Note: the PDK is modified. The flow below ran on IHP SG13G2 with a modified .lib file, in which the cells' delays, pin capacitances and power were randomly rescaled. The results are therefore not those of the original IHP SG13G2. The other PDK files (.lef, .gds, wire RC) are unchanged.

--- config.mk ---
export PLATFORM = ihp-sg13g2
export DESIGN_NAME = pipe_stage_skid
export DESIGN_NICKNAME = d
export VERILOG_FILES = /design/src/rtl/pipe_stage_skid_pkg.sv /design/src/rtl/pipe_stage_entry.sv /design/src/rtl/pipe_stage_skid.sv
export SDC_FILE = /design/constraint.sdc
export NUM_CORES = 1
export LEC_CHECK = 0
export BUFFER_PORTS_ARGS = -buffer_cell sg13g2_buf_2
export CAP_MARGIN = 20
export CORE_MARGIN = 20
export CORE_UTILIZATION = 45
export DETAILED_ROUTE_END_ITERATION = 8
export HOLD_SLACK_MARGIN = 0.06
export LIB_FILES = /design/modified/sg13g2_stdcell_typ_1p20V_25C.lib
export PLACE_DENSITY_LB_ADDON = 0.25
export SYNTH_ARGS = -nofsm -noshare
export SYNTH_HDL_FRONTEND = slang
export SYNTH_HIERARCHICAL = 1
export SYNTH_SLANG_ARGS = --single-unit
--- constraint.sdc ---
create_clock -name clk -period 1.1 [get_ports clk]
set_clock_uncertainty 0.1 [all_clocks]
set_input_delay 0.11 -clock clk [delete_from_list [all_inputs] [get_ports clk]]
set_output_delay 0.11 -clock clk [all_outputs]
set_load 0.1 [all_outputs]
--- src/rtl/pipe_stage_skid_pkg.sv ---
// Shared types and constants for the pipeline stage registers.
// Holds default PCs, exception codes and the stage payload bundle.
package pipe_stage_skid_pkg;

  localparam int DATA_BITS = 32;
  localparam int PC_BITS   = 32;
  localparam int EXC_BITS  = 5;

  localparam logic [31:0] DEF_RESET_PC   = 32'h0000_3000;
  localparam logic [31:0] DEF_HANDLER_PC = 32'h0000_4180;

  localparam logic [EXC_BITS-1:0] EXC_NONE = 5'd0;
  localparam logic [EXC_BITS-1:0] EXC_ADEL = 5'd4;
  localparam logic [EXC_BITS-1:0] EXC_ADES = 5'd5;
  localparam logic [EXC_BITS-1:0] EXC_SYS  = 5'd8;
  localparam logic [EXC_BITS-1:0] EXC_RI   = 5'd10;
  localparam logic [EXC_BITS-1:0] EXC_OV   = 5'd12;

  typedef struct packed {
    logic [DATA_BITS-1:0] instr;
    logic [PC_BITS-1:0]   pc;
    logic [EXC_BITS-1:0]  exc;
    logic                 slot;
  } stage_pl_t;

endpackage

--- src/rtl/pipe_stage_entry.sv ---
// One payload register (valid, instr, pc, exc, slot) with load and kill.
// Ports: kill_i/kill_pc_i redirect, ld_i/vld_i load, *_i data in, *_o state.
module pipe_stage_entry
  import pipe_stage_skid_pkg::*;
#(
  parameter int              DATA_W   = DATA_BITS,
  parameter int              PC_W     = PC_BITS,
  parameter int              EXC_W    = EXC_BITS,
  parameter logic [PC_W-1:0] RESET_PC = DEF_RESET_PC
) (
  input  logic              clk,
  input  logic              rst,
  input  logic              kill_i,
  input  logic [PC_W-1:0]   kill_pc_i,
  input  logic              ld_i,
  input  logic              vld_i,
  input  logic [DATA_W-1:0] instr_i,
  input  logic [PC_W-1:0]   pc_i,
  input  logic [EXC_W-1:0]  exc_i,
  input  logic              slot_i,
  output logic              valid_o,
  output logic [DATA_W-1:0] instr_o,
  output logic [PC_W-1:0]   pc_o,
  output logic [EXC_W-1:0]  exc_o,
  output logic              slot_o
);

  logic              v_q, v_d;
  logic [DATA_W-1:0] instr_q, instr_d;
  logic [PC_W-1:0]   pc_q, pc_d;
  logic [EXC_W-1:0]  exc_q, exc_d;
  logic              slot_q, slot_d;

  always_comb begin
    v_d     = v_q;
    instr_d = instr_q;
    pc_d    = pc_q;
    exc_d   = exc_q;
    slot_d  = slot_q;
    if (kill_i) begin
      v_d     = 1'b0;
      instr_d = '0;
      pc_d    = kill_pc_i;
      exc_d   = '0;
      slot_d  = 1'b0;
    end else if (ld_i) begin
      v_d = vld_i;
      if (vld_i) begin
        // a faulting instruction travels on as a nop
        instr_d = (exc_i != '0) ? '0 : instr_i;
        pc_d    = pc_i;
        exc_d   = exc_i;
        slot_d  = slot_i;
      end else begin
        // bubble keeps the last pc so it still names a fetch point
        instr_d = '0;
        exc_d   = '0;
        slot_d  = 1'b0;
      end
    end
  end

  always_ff @(posedge clk) begin
    if (rst) begin
      v_q     <= 1'b0;
      instr_q <= '0;
      pc_q    <= RESET_PC;
      exc_q   <= '0;
      slot_q  <= 1'b0;
    end else begin
      v_q     <= v_d;
      instr_q <= instr_d;
      pc_q    <= pc_d;
      exc_q   <= exc_d;
      slot_q  <= slot_d;
    end
  end

  assign valid_o = v_q;
  assign instr_o = instr_q;
  assign pc_o    = pc_q;
  assign exc_o   = exc_q;
  assign slot_o  = slot_q;

endmodule

--- src/rtl/pipe_stage_skid.sv ---
// Valid/ready pipeline stage register with optional skid entry,
// req/flush redirect and a saturating stall counter.
// Ports: in_* upstream, out_* downstream, req/flush/flush_pc, stall_cnt.
module pipe_stage_skid
  import pipe_stage_skid_pkg::*;
#(
  parameter int              DATA_W     = DATA_BITS,
  parameter int              PC_W       = PC_BITS,
  parameter int              EXC_W      = EXC_BITS,
  parameter logic [PC_W-1:0] RESET_PC   = DEF_RESET_PC,
  parameter logic [PC_W-1:0] HANDLER_PC = DEF_HANDLER_PC,
  parameter int              SKID       = 1,
  parameter int              CNT_W      = 16
) (
  input  logic              clk,
  input  logic              rst,
  input  logic              in_valid,
  output logic              in_ready,
  input  logic [DATA_W-1:0] in_instr,
  input  logic [PC_W-1:0]   in_pc,
  input  logic [EXC_W-1:0]  in_exc,
  input  logic              in_slot,
  output logic              out_valid,
  input  logic              out_ready,
  output logic [DATA_W-1:0] out_instr,
  output logic [PC_W-1:0]   out_pc,
  output logic [EXC_W-1:0]  out_exc,
  output logic              out_slot,
  input  logic              req,
  input  logic              flush,
  input  logic [PC_W-1:0]   flush_pc,
  output logic [CNT_W-1:0]  stall_cnt
);

  logic              kill;
  logic [PC_W-1:0]   kill_pc;
  logic              acc;
  logic              move;
  logic              main_v;
  logic              m_ld;
  logic              m_vld;
  logic [DATA_W-1:0] m_instr;
  logic [PC_W-1:0]   m_pc;
  logic [EXC_W-1:0]  m_exc;
  logic              m_slot;

  // req outranks flush for the redirect target
  assign kill    = req | flush;
  assign kill_pc = req ? HANDLER_PC : flush_pc;
  assign acc     = in_valid & in_ready & ~kill;
  assign move    = main_v & out_ready;
  assign m_ld    = move | ~main_v;

  generate
    if (SKID != 0) begin : g_skid
      logic              skid_v;
      logic              skid_ld;
      logic              skid_vld;
      logic [DATA_W-1:0] skid_instr;
      logic [PC_W-1:0]   skid_pc;
      logic [EXC_W-1:0]  skid_exc;
      logic              skid_slot;
      logic              rdy_q, rdy_d;

      // skid fills only when main is stuck; it drains into main first
      assign skid_vld = acc & main_v & ~move;
      assign skid_ld  = skid_vld | (skid_v & move);

      assign m_vld   = skid_v | acc;
      assign m_instr = skid_v ? skid_instr : in_instr;
      assign m_pc    = skid_v ? skid_pc : in_pc;
      assign m_exc   = skid_v ? skid_exc : in_exc;
      assign m_slot  = skid_v ? skid_slot : in_slot;

      pipe_stage_entry #(
        .DATA_W  (DATA_W),
        .PC_W    (PC_W),
        .EXC_W   (EXC_W),
        .RESET_PC(RESET_PC)
      ) u_skid (
        .clk      (clk),
        .rst      (rst),
        .kill_i   (kill),
        .kill_pc_i(kill_pc),
        .ld_i     (skid_ld),
        .vld_i    (skid_vld),
        .instr_i  (in_instr),
        .pc_i     (in_pc),
        .exc_i    (in_exc),
        .slot_i   (in_slot),
        .valid_o  (skid_v),
        .instr_o  (skid_instr),
        .pc_o     (skid_pc),
        .exc_o    (skid_exc),
        .slot_o   (skid_slot)
      );

      // ready is the registered complement of the next skid occupancy
      always_comb begin
        rdy_d = ~skid_v;
        if (kill) begin
          rdy_d = 1'b1;
        end else if (skid_ld) begin
          rdy_d = ~skid_vld;
        end
      end

      always_ff @(posedge clk) begin
        if (rst) begin
          rdy_q <= 1'b1;
        end else begin
          rdy_q <= rdy_d;
        end
      end

      assign in_ready = rdy_q;
    end else begin : g_flat
      assign in_ready = ~main_v | out_ready;
      assign m_vld    = acc;
      assign m_instr  = in_instr;
      assign m_pc     = in_pc;
      assign m_exc    = in_exc;
      assign m_slot   = in_slot;
    end
  endgenerate

  pipe_stage_entry #(
    .DATA_W  (DATA_W),
    .PC_W    (PC_W),
    .EXC_W   (EXC_W),
    .RESET_PC(RESET_PC)
  ) u_main (
    .clk      (clk),
    .rst      (rst),
    .kill_i   (kill),
    .kill_pc_i(kill_pc),
    .ld_i     (m_ld),
    .vld_i    (m_vld),
    .instr_i  (m_instr),
    .pc_i     (m_pc),
    .exc_i    (m_exc),
    .slot_i   (m_slot),
    .valid_o  (main_v),
    .instr_o  (out_instr),
    .pc_o     (out_pc),
    .exc_o    (out_exc),
    .slot_o   (out_slot)
  );

  assign out_valid = main_v;

  logic [CNT_W-1:0] cnt_q, cnt_d;

  always_comb begin
    cnt_d = cnt_q;
    if (main_v && !out_ready && cnt_q != '1) begin
      cnt_d = cnt_q + CNT_W'(1);
    end
  end

  always_ff @(posedge clk) begin
    if (rst) begin
      cnt_q <= '0;
    end else begin
      cnt_q <= cnt_d;
    end
  end

  assign stall_cnt = cnt_q;

endmodule

--- ihp-sg13g2_excerpts/config.mk ---
# From ihp-sg13g2/config.mk (excerpt)
# A value set with ?= is a default, which the design's own settings replace.
export DONT_USE_CELLS += \
sg13g2_lgcp_1 \
sg13g2_sighold \
sg13g2_slgcp_1 \
sg13g2_dfrbp_2
export MIN_ROUTING_LAYER    ?= Metal2
export MAX_ROUTING_LAYER    ?= Metal5
--- ihp-sg13g2_excerpts/tech.lef ---
# From ihp-sg13g2/lef/sg13g2_tech.lef (excerpt)
LAYER Metal2
  TYPE ROUTING ;
  DIRECTION VERTICAL ;
  PITCH 0.48 ;
  WIDTH 0.20 ;
END Metal2
LAYER Metal3
  TYPE ROUTING ;
  DIRECTION HORIZONTAL ;
  PITCH 0.42 ;
  WIDTH 0.20 ;
END Metal3
LAYER Metal4
  TYPE ROUTING ;
  DIRECTION VERTICAL ;
  PITCH 0.48 ;
  WIDTH 0.20 ;
END Metal4
LAYER Metal5
  TYPE ROUTING ;
  DIRECTION HORIZONTAL ;
  PITCH 0.42 ;
  WIDTH 0.20 ;
END Metal5
# From ihp-sg13g2/lef/sg13g2_stdcell.lef (excerpt)
SITE CoreSite
  CLASS CORE ;
  SIZE 0.48 BY 3.78 ;
END CoreSite
--- ihp-sg13g2_excerpts/setRC.tcl ---
# From ihp-sg13g2/setRC.tcl (excerpt)
# Resistance in kohm and capacitance in pF, per um of wire. Final timing uses extracted values instead.
set_layer_rc -layer Metal2 -resistance 2.53519E-03 -capacitance 1.69121E-04
set_layer_rc -layer Metal3 -resistance 1.54329E-03 -capacitance 1.82832E-04
set_layer_rc -layer Metal4 -resistance 6.31424E-04 -capacitance 1.66454E-04
set_layer_rc -layer Metal5 -resistance 6.84051E-04 -capacitance 8.57431E-05
set_wire_rc -signal -resistance 2.07259E-03 -capacitance 1.73072E-04
set_wire_rc -clock -resistance 2.48603E-03 -capacitance 1.44812E-04
--- ihp-sg13g2_excerpts/modified/cells.lib ---
/* modified .lib (not the original values) */
/* An excerpt, not the whole library; the values are the modified ones that the flow read. It holds,
   for a selection of cell families, the type with the most total area after synthesis of run 1. It
   also covers part of the worst setup path after layout of run 1. Delay tables are given for some
   arcs of that path, cut to the rows and columns near its slews and loads. Where several tables fit
   an arc's edges, the slowest sets its delay; tables that set no delay on this path are left out.
   Further tables are examples, with their first few index points only. Everything else is left out.
   */
/* /design/modified/sg13g2_stdcell_typ_1p20V_25C.lib (modified) */
library (sg13g2_stdcell_typ_1p20V_25C) {
  delay_model : table_lookup;
  capacitive_load_unit (1,pf);
  leakage_power_unit : "1pW";
  time_unit : "1ns";
  voltage_unit : "1V";
  nom_voltage : 1.2;
  power_lut_template (POWER_7x7ds1) {
    variable_1 : input_transition_time;
    variable_2 : total_output_net_capacitance;
  }
  lu_table_template (TIMING_DELAY_7x7ds1) {
    variable_1 : input_net_transition;
    variable_2 : total_output_net_capacitance;
  }
  power_lut_template (passive_POWER_7x1ds1) {
    variable_1 : input_transition_time;
  }
  cell (sg13g2_a22oi_1) {
    area : 10.8486;
    cell_leakage_power : 97.2055;
    pin (Y) {
      direction : "output";
      function : "!((A1*A2)+(B1*B2))";
      timing () {
        related_pin : "A1";
        timing_sense : negative_unate;
        timing_type : combinational;
        cell_rise (TIMING_DELAY_7x7ds1) {
          index_1 ("0.0186, 0.0966");
          index_2 ("0.001, 0.0234");
          values ( \
            "0.0427195, 0.146585", \
            "0.0648021, 0.172896" \
          );
        }
      }
    }
    pin (A1) {
      direction : "input";
      capacitance : 0.00366226;
    }
    pin (A2) {
      direction : "input";
      capacitance : 0.00365291;
    }
    pin (B1) {
      direction : "input";
      capacitance : 0.00358469;
    }
    pin (B2) {
      direction : "input";
      capacitance : 0.00355816;
    }
  }
  cell (sg13g2_and2_1) {
    area : 9.072;
    cell_leakage_power : 162.38;
    pin (X) {
      direction : "output";
      function : "(A*B)";
      timing () {
        related_pin : "A";
        timing_sense : positive_unate;
        timing_type : combinational;
        cell_rise (TIMING_DELAY_7x7ds1) {
          index_1 ("0.0186, 0.0966");
          index_2 ("0.001, 0.0234");
          values ( \
            "0.0424304, 0.0864525", \
            "0.0630318, 0.107677" \
          );
        }
      }
    }
    pin (A) {
      direction : "input";
      capacitance : 0.00223745;
    }
    pin (B) {
      direction : "input";
      capacitance : 0.00223179;
    }
  }
  cell (sg13g2_buf_2) {
    area : 9.072;
    cell_leakage_power : 139.79;
    pin (X) {
      direction : "output";
      function : "A";
    }
    pin (A) {
      direction : "input";
      capacitance : 0.0031693;
    }
  }
  cell (sg13g2_buf_4) {
    area : 14.5152;
    pin (X) {
      direction : "output";
      function : "A";
      timing () {
        related_pin : "A";
        timing_sense : positive_unate;
        timing_type : combinational;
        cell_rise (TIMING_DELAY_7x7ds1) {
          index_1 ("0.0186, 0.0966");
          index_2 ("0.001, 0.0936, 0.156");
          values ( \
            "0.0496039, 0.10253, 0.133346", \
            "0.0787934, 0.132548, 0.163203" \
          );
        }
        cell_fall (TIMING_DELAY_7x7ds1) {
          index_1 ("0.0186, 0.0966");
          index_2 ("0.001, 0.0936");
          values ( \
            "0.0437112, 0.0886522", \
            "0.0698916, 0.115539" \
          );
        }
      }
    }
    pin (A) {
      direction : "input";
      capacitance : 0.0044796;
    }
  }
  cell (sg13g2_dfrbpq_1) {
    area : 48.9888;
    cell_leakage_power : 551.357;
    pin (Q) {
      direction : "output";
      function : "IQ";
      timing () {
        related_pin : "CLK";
        timing_sense : non_unate;
        timing_type : rising_edge;
        cell_rise (TIMING_DELAY_7x7ds1) {
          index_1 ("0.0186, 0.0966");
          index_2 ("0.001, 0.0234");
          values ( \
            "0.14537, 0.206047", \
            "0.180311, 0.241523" \
          );
        }
      }
    }
    pin (CLK) {
      direction : "input";
      capacitance : 0.00285277;
      internal_power () {
        rise_power (passive_POWER_7x1ds1) {
          index_1 ("0.0186, 0.0966");
          values ( \
            "0.0174539, 0.0168436" \
          );
        }
      }
    }
    pin (D) {
      direction : "input";
      capacitance : 0.00146221;
    }
    pin (RESET_B) {
      direction : "input";
      capacitance : 0.00523926;
    }
    ff (IQ,IQN) {
      clear : "RESET_B'";
      clocked_on : "CLK";
      next_state : "D";
    }
  }
  cell (sg13g2_inv_1) {
    area : 5.4432;
    cell_leakage_power : 55.4428;
    pin (Y) {
      direction : "output";
      function : "!(A)";
      timing () {
        related_pin : "A";
        timing_sense : negative_unate;
        timing_type : combinational;
        cell_rise (TIMING_DELAY_7x7ds1) {
          index_1 ("0.0186, 0.0966, 0.174");
          index_2 ("0.001, 0.0234, 0.039");
          values ( \
            "0.0154235, 0.0636727, 0.0961028", \
            "0.0298751, 0.0955342, 0.129256", \
            "0.0370945, 0.120773, 0.158428" \
          );
        }
      }
    }
    pin (A) {
      direction : "input";
      capacitance : 0.00252336;
    }
  }
  cell (sg13g2_mux2_1) {
    area : 18.144;
    cell_leakage_power : 216.778;
    pin (X) {
      direction : "output";
      function : "(!S*A0)+(S*A1)";
      timing () {
        related_pin : "S";
        timing_sense : negative_unate;
        timing_type : combinational;
        when : "(A0 * !A1)";
        cell_fall (TIMING_DELAY_7x7ds1) {
          index_1 ("0.0186, 0.0966");
          index_2 ("0.001, 0.0234, 0.039");
          values ( \
            "0.0900946, 0.133045, 0.156527", \
            "0.111795, 0.154698, 0.17826" \
          );
        }
      }
      internal_power () {
        related_pin : "S";
        rise_power (POWER_7x7ds1) {
          index_1 ("0.0186, 0.0966, 0.174");
          index_2 ("0.001, 0.0234");
          values ( \
            "0.0118906, 0.0123892", \
            "0.0117709, 0.0122442", \
            "0.01173, 0.0121106" \
          );
        }
      }
    }
    pin (A0) {
      direction : "input";
      capacitance : 0.00336447;
    }
    pin (A1) {
      direction : "input";
      capacitance : 0.00349038;
    }
    pin (S) {
      direction : "input";
      capacitance : 0.00611088;
    }
  }
  cell (sg13g2_nand3_1) {
    area : 9.072;
    cell_leakage_power : 81.9537;
    pin (Y) {
      direction : "output";
      function : "!(A*B*C)";
    }
    pin (A) {
      direction : "input";
      capacitance : 0.00296616;
    }
    pin (B) {
      direction : "input";
      capacitance : 0.00309977;
    }
    pin (C) {
      direction : "input";
      capacitance : 0.00306855;
    }
  }
  cell (sg13g2_nand3b_1) {
    area : 12.7008;
    pin (Y) {
      direction : "output";
      function : "!(!A_N*B*C)";
      timing () {
        related_pin : "C";
        timing_sense : negative_unate;
        timing_type : combinational;
        cell_fall (TIMING_DELAY_7x7ds1) {
          index_1 ("0.0186, 0.0966");
          index_2 ("0.001, 0.0234");
          values ( \
            "0.0463807, 0.151159", \
            "0.0656207, 0.174752" \
          );
        }
      }
    }
    pin (A_N) {
      direction : "input";
      capacitance : 0.00228924;
    }
    pin (B) {
      direction : "input";
      capacitance : 0.00306228;
    }
    pin (C) {
      direction : "input";
      capacitance : 0.00307954;
    }
  }
  cell (sg13g2_nor2_1) {
    area : 7.2576;
    cell_leakage_power : 60.5342;
    pin (Y) {
      direction : "output";
      function : "!(A+B)";
      internal_power () {
        related_pin : "B";
        rise_power (POWER_7x7ds1) {
          index_1 ("0.0186, 0.0966, 0.174");
          index_2 ("0.001, 0.0234");
          values ( \
            "0.00302731, 0.00359354", \
            "0.00291426, 0.00325026", \
            "0.00312309, 0.00322028" \
          );
        }
      }
    }
    pin (A) {
      direction : "input";
      capacitance : 0.00307109;
    }
    pin (B) {
      direction : "input";
      capacitance : 0.00294825;
    }
  }
  cell (sg13g2_nor4_1) {
    area : 10.8864;
    pin (Y) {
      direction : "output";
      function : "!(A+B+C+D)";
      timing () {
        related_pin : "A";
        timing_sense : negative_unate;
        timing_type : combinational;
        cell_rise (TIMING_DELAY_7x7ds1) {
          index_1 ("0.0186, 0.0966");
          index_2 ("0.001, 0.0234");
          values ( \
            "0.0637285, 0.210431", \
            "0.0776386, 0.22477" \
          );
        }
      }
    }
    pin (A) {
      direction : "input";
      capacitance : 0.00301662;
    }
    pin (B) {
      direction : "input";
      capacitance : 0.00303303;
    }
    pin (C) {
      direction : "input";
      capacitance : 0.00300205;
    }
    pin (D) {
      direction : "input";
      capacitance : 0.00286092;
    }
  }
  cell (sg13g2_o21ai_1) {
    area : 9.072;
    cell_leakage_power : 82.316;
    pin (Y) {
      direction : "output";
      function : "!((A1+A2)*B1)";
      timing () {
        related_pin : "A1";
        timing_sense : negative_unate;
        timing_type : combinational;
        cell_rise (TIMING_DELAY_7x7ds1) {
          index_1 ("0.0186, 0.0966, 0.174");
          index_2 ("0.001, 0.0234");
          values ( \
            "0.0554784, 0.18561", \
            "0.0791391, 0.212507", \
            "0.0945237, 0.235525" \
          );
        }
      }
    }
    pin (A1) {
      direction : "input";
      capacitance : 0.00445045;
    }
    pin (A2) {
      direction : "input";
      capacitance : 0.00440959;
    }
    pin (B1) {
      direction : "input";
      capacitance : 0.00423671;
    }
  }
  cell (sg13g2_or2_1) {
    area : 9.072;
    cell_leakage_power : 62.0433;
    pin (X) {
      direction : "output";
      function : "(A+B)";
      timing () {
        related_pin : "A";
        timing_sense : positive_unate;
        timing_type : combinational;
        cell_rise (TIMING_DELAY_7x7ds1) {
          index_1 ("0.0186, 0.0966");
          index_2 ("0.001, 0.0234, 0.039");
          values ( \
            "0.040584, 0.0880855, 0.119357", \
            "0.0673419, 0.11522, 0.14653" \
          );
        }
      }
    }
    pin (A) {
      direction : "input";
      capacitance : 0.00308594;
    }
    pin (B) {
      direction : "input";
      capacitance : 0.0028714;
    }
  }
  cell (sg13g2_tiehi) {
    area : 7.2576;
    cell_leakage_power : 37.1623;
    pin (L_HI) {
      direction : "output";
      function : "1";
    }
  }
  cell (sg13g2_xnor2_1) {
    area : 14.5152;
    cell_leakage_power : 192.819;
    pin (Y) {
      direction : "output";
      function : "!(A^B)";
      timing () {
        related_pin : "A";
        timing_sense : non_unate;
        timing_type : combinational;
        cell_rise (TIMING_DELAY_7x7ds1) {
          index_1 ("0.0186, 0.0966");
          index_2 ("0.001, 0.0234");
          values ( \
            "0.0440608, 0.150996", \
            "0.0663696, 0.177052" \
          );
        }
      }
    }
    pin (A) {
      direction : "input";
      capacitance : 0.00494718;
    }
    pin (B) {
      direction : "input";
      capacitance : 0.00447771;
    }
  }
}
(results with the modified .lib)
# After elaboration in Yosys (flattened, before gate mapping)
# Cells that the tools add are included.
# op_classes
addsub	1
eq_ne	1
mux	20
n_bitwise	15
reduce_logical	12
# ops
cell	n
$mux W32	13
$add A16 B1 Y16 const B	1
$ne A16 B16 Y1 const B	1
$mux W5	3
$reduce_bool A5 Y1	2
$reduce_bool A2 Y1	4
$and A1 B1 Y1	6
$not A1 Y1	5
$mux W1	4
$or A1 B1 Y1	4
$reduce_and A2 Y1	2
$logic_and A1 B1 Y1	2
$reduce_or A2 Y1	1
$logic_not A1 Y1	1
# word_totals
register_bits	159
input_bits	108
output_inout_bits	88
elab_cells	61

# Logic depth before layout (Yosys ltp)
# Gate-level depths: netlist of run 1.
# depth
word_depth	8
mapped_depth	10
mapped_depth_nobuf	7

# Modules after synthesis
# The synthesis of run 1 kept the hierarchy.
# by_module_without_submodules
module	n_inst	cells_per_inst	area_per_inst_um2	seq_area_each_um2
pipe_stage_entry	2	346	6170.5	3478.2
pipe_stage_skid	1	228	3412.9	832.8

# Worst setup path before layout of run 1
# Ideal clock, no wire load.
# synth_timing
path_kind	register -> register
from	register g_skid.rdy_q (netlist: in_ready)
to	register g_skid.u_skid.instr_q[23] (netlist: g_skid.u_skid/instr_o[23])
setup_time_ns	0.115
arrival_ns	1.107
required_ns	0.885
setup_slack_ns	-0.222
stages_incl_launch_ff	10
path_buffers	3
period_less_slack_ns	1.322
cell_sequence	dfrbpq_1 nand3_1 o21ai_1 and2_1 and2_1 buf_8 nand3b_1 buf_4 buf_8 o21ai_1
# synth_via
elab_chain_cells	5
word_cells_on_any_way	6
classes_between	1 x mux; 5 x bitwise
# synth_lines
item	line	text
start: declaration	pipe_stage_skid.sv:63	logic rdy_q, rdy_d;
start signal: assignment	pipe_stage_skid.sv:112	rdy_q <= rdy_d;
$and A1 B1 Y1 (2 in series)	pipe_stage_skid.sv:50	assign acc = in_valid & in_ready & ~kill;
$and A1 B1 Y1 (2 in series)	pipe_stage_skid.sv:66	assign skid_vld = acc & main_v & ~move;
$or A1 B1 Y1	pipe_stage_skid.sv:67	assign skid_ld = skid_vld | (skid_v & move);
named net g_skid.skid_ld	pipe_stage_skid.sv:57	logic skid_ld;
end signal: assignment	pipe_stage_entry.sv:72	instr_q <= instr_d;
end: declaration	pipe_stage_entry.sv:29	logic [DATA_W-1:0] instr_q, instr_d;
# The timed path passes the listed nets, and every way through them passes these cells.
# A chain may end at the register's enable or synchronous reset.

# Worst setup path in the final report of run 1
# layout_timing
from	register g_skid.u_skid.v_q (netlist: g_skid.u_skid/valid_o)
to	register u_main.instr_q[28] (netlist: u_main/instr_o[28])
# layout_via
elab_chain_cells	4
word_cells_on_any_way	6
classes_between	4 x mux; 1 x bitwise; 1 x reduce/logical
# layout_lines
item	line	text
start: declaration	pipe_stage_entry.sv:28	logic v_q, v_d;
start signal: assignment	pipe_stage_entry.sv:71	v_q <= v_d;
$mux W5	pipe_stage_skid.sv:72	assign m_exc = skid_v ? skid_exc : in_exc;
named net m_exc[3]	pipe_stage_skid.sv:44	logic [EXC_W-1:0] m_exc;
$reduce_bool A5 Y1	pipe_stage_entry.sv:50	instr_d = (exc_i != '0) ? '0 : instr_i;
$mux W32	pipe_stage_entry.sv:50	
$mux W32	pipe_stage_entry.sv:48	if (vld_i) begin
end signal: assignment	pipe_stage_entry.sv:72	
end: declaration	pipe_stage_entry.sv:29	
# The timed path passes the listed nets, and every way through them passes these cells.

# Cells and area after synthesis of run 1, for the excerpt's cell types
# synth_cell_usage
lib_cell	n	total_area_um2
dfrbpq_1	159	7789.2
mux2_1	142	2576.4
nor2_1	145	1052.4
nand3_1	71	644.1
o21ai_1	69	626.0
buf_2	30	272.2
a22oi_1	12	130.2
or2_1	10	90.7
nor4_1	6	65.3
inv_1	11	59.9
buf_4	4	58.1
and2_1	6	54.4
nand3b_1	3	38.1
tiehi	3	21.8
xnor2_1	1	14.5
other types (16)	248	2260.7
total	920	15754.0

# Worst setup path after layout of run 1, arc by arc
# Extracted parasitics: loads include the wires, and delays are computed at the effective capacitance, not at the whole load.
# layout_path_start
path_kind	register -> register
launch_clock_arrival_ns	0.2636
# layout_arcs
lib_cell	pins	edge_in_out	input_wire_delay_ns	input_slew_ns	fanout	load_pF	cell_delay_ns	out_arrival_ns
dfrbpq_1	CLK->Q	rise->rise	0.0000	0.0191	2	0.0090	0.1673	0.4309
buf_4	A->X	rise->rise	0.0001	0.0431	7	0.0475	0.0849	0.5159
mux2_1	S->X	rise->fall	0.0010	0.0437	2	0.0145	0.1227	0.6396
nor4_1	A->Y	fall->rise	0.0003	0.0442	1	0.0049	0.0938	0.7336
nand3b_1	C->Y	rise->fall	0.0000	0.0777	1	0.0059	0.0846	0.8182
buf_4	A->X	fall->fall	0.0001	0.0586	8	0.0654	0.0875	0.9058
buf_4	A->X	fall->fall	0.0016	0.0455	8	0.0496	0.0758	0.9832
o21ai_1	A1->Y	fall->rise	0.0010	0.0363	1	0.0060	0.0899	1.0741
# layout_capture
arrival_ns	1.0742
required_ns	1.1434
setup_slack_ns	0.0692

(results with the modified .lib)
==> metrics.csv, run 1 <==
metric,value,unit
drcViolationCount,0,
well_tap_count,0,
finalCritPeriodShare,93.7,%
dp_hpwl,27500,um
dieArea,51600,sq um
grt_pass1_wl,57700,um
grt_antenna_before_repair,0,
drv_slew,0,
drive_gt1_share,21.5,%
fraction_of_synthesized_cell_area_in_xor_and_xnor_cells,0.0921,%
synth_simple_gate_area_share,22.8,%
core,33900,sq um
violations,max-fanout violations,
route.final.wire_length,37800,um
initial_utilization,46.5,%
min_to,u_main/pc_o[8],
via_density_per_instance,5.42,
post-layout-total-power,21.9,mW
dr.first_iter.drc_count,385,
synth.top_cells.by_count,"159 x sg13g2_dfrbpq_1, 145 x sg13g2_nor2_1, 142 x sg13g2_mux2_1",
drt-pass1-iter-count,4,
outcome,"complete, but fails checks",
setup.reg_to_reg.worst_slack,0.07,ns
tightestPinTransition,0.216,ns
reg2regPathDepth,7,
tritoncts,built,
critPathKind,flip-flop to flip-flop,
slew-limit-headroom,91.4,%
reg2reg_from,g_skid.u_skid/valid_o,
timing.critical_path.to_type,flip-flop,
netlist.top_cell.by_area,sg13g2_dfrbpq_1,
hold-path-cell-count,6,
fmax,0.970,GHz
clock_tree.htree_level_count,5,
port_buffer_cells,195,
first_global_vias,8603,
worst_setup_hold_path_clk_slew,0.02,ns
leak_pwr,621,nW
synth_area,15800,sq um
hold_path.startpoint,req,
combinational_family_with_the_most_area_after_synthesis,simple AND/OR/NAND/NOR gates,
dieWidth,227,um
timing.hold.worst.class,input port to flip-flop,
ys_ff_latch,159,
number_of_inserted_diodes,0,
worst_skew_pair.late_latency,0.27,ns
synth.avg_cell_area,17.1,sq um
endpoint_required_time_on_the_critical_path,1.14,ns
postSynth.topFlopCell,sg13g2_dfrbpq_1,
synth-compound-area-share,6.02,%
final.fill_count,1599,
syn_to_final_growth,46.3,%
netlist_top_cells_area,"sg13g2_dfrbpq_1 49%, sg13g2_mux2_1 16%, sg13g2_nor2_1 6.7%",
setup_viol,0,
avgRoutedWirePerCell,24.8,um
fp-row-count,48,
finish.net_count,1631,
synth_top_area_share,49.4,%
maxCapViolCount,0,
placed_cells,1328,
number_of_warnings_printed_during_yosys_synthesis,5,
drtAntennaViolNets,0,
total_number_of_clock_tree_sinks,159,
grt.total_usage,9.58,%
ir_drop,25000,uV
post-synth-top-count-cell,sg13g2_dfrbpq_1,
synth_sequential_area_ratio,49.4,%
fin_ws,0.0692,ns
cp.arrival,1.07,ns
die_y,227,um
clock_tree.buffer_depth,3,
share_of_cell_area_taken_by_muxes_after_synthesis,16.4,%
finish.cell_count_without_fillers,1525,
grt_max_degree,17,
rsz0062_at_grt,yes,
netlist_instances,920,
timing_hold_violations_final,0,
r2r_end,u_main/instr_o[28],
num_vias,8269,
drv_fanout,1,
cts_root_buf,sg13g2_buf_8,
gp_congestion,0.541,
post-route-min-period,1.03,ns
critical_path.startpoint_type,flip-flop,
yosysUniqueCellTypes,31,
grt_overflow,0,
cts-buffers-inserted,49,
number_of_top_level_pins,196,
power_density,949,nW/um^2
cp_max_fo,8,
placement.setup.worst_slack,-0.0274,ns
power by group:
part | total (mW) | internal (mW) | switching [mW]
combinational | 1.88 | 0.989 | 0.887
sequential | 12.8 | 12.7 | 0.0652
clock | 7.22 | 5.07 | 2.15
total | 21.9 | 18.8 | 3.11
what timing repair did:
item                                    4_1_cts  5_1_grt
hold endpoints to repair                    148        0
endpoints found under the setup margin        0       56
resized for setup                             0       20
setup buffers                                 0        6
hold buffers                                138        0
flip-flops by register name (all words and copies together) (netlist names):
register	flops
g_skid.u_skid/exc_o	5
g_skid.u_skid/instr_o	32
g_skid.u_skid/pc_o	32
g_skid.u_skid/slot_o	1
g_skid.u_skid/valid_o	1
in_ready	1
stall_cnt	16
u_main/exc_o	5
u_main/instr_o	32
u_main/pc_o	32
u_main/slot_o	1
u_main/valid_o	1
metal layers:
| metal | vias up | track usage (%) | routed length (um) |
|---|---|---|---|
| Metal1 | 4345 | - | - |
| Metal2 | 3776 | 24.3 | 20300 |
| Metal3 | 146 | 14.9 | 16400 |
| Metal4 | 2 | 0.214 | 1010 |
| Metal5 | - | 0 | 7 |
how the worst max path moves through the flow:
stage | start | end | slack, ns | depth (start not counted)
2_1_floorplan | in_ready | g_skid.u_skid/instr_o[23] | -0.06 | 9
3_3_place_gp | req | g_skid.u_skid/instr_o[18] | -0.006 | 10
3_5_place_dp | req | g_skid.u_skid/instr_o[2] | -0.03 | 10
4_1_cts | in_ready | g_skid.u_skid/instr_o[15] | 0.01 | 8
5_1_grt | in_ready | g_skid.u_skid/instr_o[19] | -0.04 | 8
6_report | g_skid.u_skid/valid_o | u_main/instr_o[28] | 0.07 | 7
per-stage QoR:
stage               hold slack (ns)  setup TNS (ns)  util, %  area (sq um)
floorplan                    0.0999           -1.71        -         16900
global placement              0.134         -0.0275     56.5         19100
detailed placement            0.137          -0.306     56.5         19100
CTS                          0.0630               0     67.7         22900
global route                 0.0768          -0.674     68.0         23100
finish                        0.108               0     68.0         23100
cell families (layout without fill, tap and decap cells):
family | after synthesis | in the layout
AND/OR/NAND/NOR | 431 | 431
flip-flops | 159 | 159
multiplexers | 142 | 142
AO/OA/AOI/OAI | 99 | 99
buffers and inverters | 85 | 534
other | 3 | 159
XOR/XNOR | 1 | 1
critical path: stages (launching register included):
cell and delay, ns:
sg13g2_dfrbpq_1 0.17, sg13g2_buf_4 0.08, sg13g2_mux2_1 0.12, sg13g2_nor4_1 0.09, sg13g2_nand3b_1 0.08, sg13g2_buf_4 0.09
sg13g2_buf_4 0.08, sg13g2_o21ai_1 0.09
layout by cell type, fill, tap and decap left out, drive strengths merged:
master,synthesis,layout
and4,2,2
nand3b,3,3
or2,10,10
dlygate4sd3,0,138
a22oi,12,12
nor2,148,148
a21o,2,2
or3,2,2
a221oi,3,3
dfrbpq,159,159
a21oi,13,13
xnor2,1,1
nand2,70,70
nand2b,2,2
nand4,6,6
nor4,7,7
and2,6,6
o21ai,69,69
nand3,71,71
buf,74,382
mux2,142,142
nor3,68,68
inv,11,14
tiehi,3,159
nor2b,36,36
cell type report:
| cell class | instances | area (sq um) | share of cell area (%) |
|---|---|---|---|
| Clock buffer | 50 | 1510 | 6.56 |
| Sequential cell | 159 | 7820 | 33.9 |
| Inverter | 11 | 59.9 | 0.260 |
| Tie cell | 159 | 1150 | 5.01 |
| Timing Repair Buffer | 470 | 5360 | 23.2 |
| Multi-Input combinational cell | 673 | 7130 | 30.9 |
| Clock inverter | 3 | 16.3 | 0.0708 |
(Power assumes the default switching activity.)
==> run 2, diff against run 1 <==
--- a/config.mk
+++ b/config.mk
@@ -12,7 +12,7 @@
 export DETAILED_ROUTE_END_ITERATION = 8
 export HOLD_SLACK_MARGIN = 0.06
 export LIB_FILES = /design/modified/sg13g2_stdcell_typ_1p20V_25C.lib
-export PLACE_DENSITY_LB_ADDON = 0.25
+export PLACE_DENSITY = 0.79
 export SYNTH_ARGS = -nofsm -noshare
 export SYNTH_HDL_FRONTEND = slang
 export SYNTH_HIERARCHICAL = 1
(results with the modified .lib)
==> metrics.csv, run 2 (same netlist as run 1, synthesis figures left out) <==
metric,value,unit,change
leak_pwr,625,nW,+0.56%
critical-path-slowest-cell,sg13g2_dfrbpq_2,,
grt_pass1_wl,58900,um,+2.1%
slew-limit-headroom,91.2,%,-0.20 points
post-layout-total-power,21.9,mW,about the same
outcome,"complete, but fails checks",,
tritoncts,built,,
initial_utilization,46.5,%,unchanged
placed_cells,1335,,+0.53%
well_tap_count,0,,unchanged
avgRoutedWirePerCell,25.0,um,+0.84%
layout_commonest_cell,sg13g2_buf_2,,
dr.first_iter.drc_count,408,,+6.0%
tightestPinTransition,0.221,ns,+0.00494 ns
fp-row-count,48,,unchanged
num_vias,8329,,+0.73%
die_y,227,um,unchanged
maxCapViolCount,0,,unchanged
drv_fanout,1,,unchanged
post-route-min-period,1.06,ns,+0.0242 ns
finalCritPeriodShare,95.9,%,+2.2 points
drv_slew,0,,unchanged
core,33900,sq um,unchanged
number_of_top_level_pins,196,,unchanged
grt_antenna_before_repair,0,,unchanged
via_density_per_instance,5.46,,+0.73%
first_global_vias,8620,,+0.20%
drtAntennaViolNets,0,,unchanged
number_of_inserted_diodes,0,,unchanged
grt.total_usage,9.76,%,+0.18 points
critPathKind,flip-flop to flip-flop,,
violations,max-fanout violations,,
fmax,0.948,GHz,-2.3%
route.final.wire_length,38100,um,+0.84%
cp_max_fo,8,,unchanged
setup_viol,0,,unchanged
power_density,948,nW/um^2,about the same
finish.cell_count_without_fillers,1525,,unchanged
critical-path-top-delay-family,buffers and inverters,,
timing.critical_path.to_type,flip-flop,,
grt_overflow,0,,unchanged
commonest_non_fill_non_tap_cells_in_the_layout,"217 x sg13g2_buf_2, 159 x sg13g2_tiehi, 145 x sg13g2_nor2_1",,
critical_path_buf_inv_count,4,,+1
port_buffer_cells,195,,unchanged
finish.net_count,1630,,-0.061%
drive_gt1_share,20.9,%,-0.59 points
total_number_of_clock_tree_sinks,159,,unchanged
drt-pass1-iter-count,5,,+1
endpoint_required_time_on_the_critical_path,1.13,ns,about the same
timing.hold.worst.class,input port to flip-flop,,
clock_tree.buffer_depth,3,,unchanged
syn_to_final_growth,46.3,%,about the same
critical_path.startpoint_type,flip-flop,,
clock_tree.htree_level_count,5,,unchanged
grt_max_degree,17,,unchanged
ir_drop,16100,uV,-35%
dieWidth,227,um,unchanged
drcViolationCount,0,,unchanged
cp.arrival,1.09,ns,+0.02 ns
dp_hpwl,27600,um,+0.44%
dieArea,51600,sq um,unchanged
cts_root_buf,sg13g2_buf_8,,
path_cells,"buf_8, buf_1, nand2_1, o21ai_1, and2_1, and2_1, nand3b_1, buf_4, buf_2, o21ai_1",,
cts-buffers-inserted,49,,unchanged
worst_setup_hold_path_clk_slew,0.02,ns,about the same
gp_congestion,0.535,,-1.2%
worst_skew_pair.late_latency,0.26,ns,about the same
crit_path_max_incr_delay,0.18,ns,about the same
timing_hold_violations_final,0,,unchanged
-- run 2: changes by cell type in the layout (fill, tap and decap cells not counted), sizes merged --
cell / change
inv: +1
dlygate4sd3: -2
buf: +1
-- run 2: repair_timing --
action / 4_1_cts / 5_1_grt
setup buffers: 0 / 0
resized for setup: 0 / 4
hold buffers: 136 / 0
setup endpoints to repair: 0 / 23
hold endpoints to repair: 149 / 0
-- run 2: area by class of cell --
| cell class | count | area [sq um] |
|---|---|---|
| clock buffers | 50 | 1510 |
| clock inverters | 4 | 21.8 |
| fillers | 1557 | 10800 |
| inverters | 11 | 61.7 |
| multi-input cells | 673 | 7130 |
| flip-flops and latches | 159 | 7820 |
| tie cells | 159 | 1150 |
| repair buffers | 469 | 5350 |
-- run 2: path summary, 6_finish.rpt --
kind	from	end	slack (ns)	cells after the start
hold / removal	flush_pc[12]	u_main/pc_o[12]	0.08	5
setup / recovery	g_skid.u_skid/valid_o	g_skid.u_skid/instr_o[15]	0.04	10
setup reg to reg	g_skid.u_skid/valid_o	g_skid.u_skid/instr_o[15]	0.04	10
hold reg to reg	g_skid.u_skid/pc_o[1]	g_skid.u_skid/pc_o[1]	0.14	2
-- run 2: worst reg2reg max path, stage delays in order, from the launching register on --
cell and delay (ns):
sg13g2_dfrbpq_2 0.18, sg13g2_buf_8 0.06, sg13g2_buf_1 0.06, sg13g2_nand2_1 0.04, sg13g2_o21ai_1 0.03, sg13g2_and2_1 0.08, sg13g2_and2_1 0.06, sg13g2_nand3b_1 0.07
sg13g2_buf_4 0.08, sg13g2_buf_2 0.07, sg13g2_o21ai_1 0.10
-- run 2: layer usage --
| layer | global-route usage (%) | routed length [um] |
|---|---|---|
| Metal5 | 0 | 22 |
| Metal4 | 0.171 | 1450 |
| Metal3 | 14.2 | 15500 |
| Metal2 | 26.0 | 21100 |
-- run 2: where the power goes --
part | internal [mW] | total [mW] | switching, mW
registers | 12.7 | 12.8 | 0.0625
logic | 0.976 | 1.87 | 0.893
clock network | 5.07 | 7.21 | 2.15
-- run 2: metrics by stage --
stage	util [%]	area, sq um	setup WS [ns]	setup TNS (ns)	hold slack [ns]
3_3_place_gp	56.9	19300	0.00756	0	0.134
2_1_floorplan	-	16900	-0.0568	-1.71	0.0999
4_1_cts	68.0	23000	0.0353	0	0.0648
6_report	68.1	23100	0.0450	0	0.0839
5_1_grt	68.1	23100	-0.00348	-0.00348	0.0809
3_5_place_dp	56.9	19300	-0.0339	-0.0654	0.138
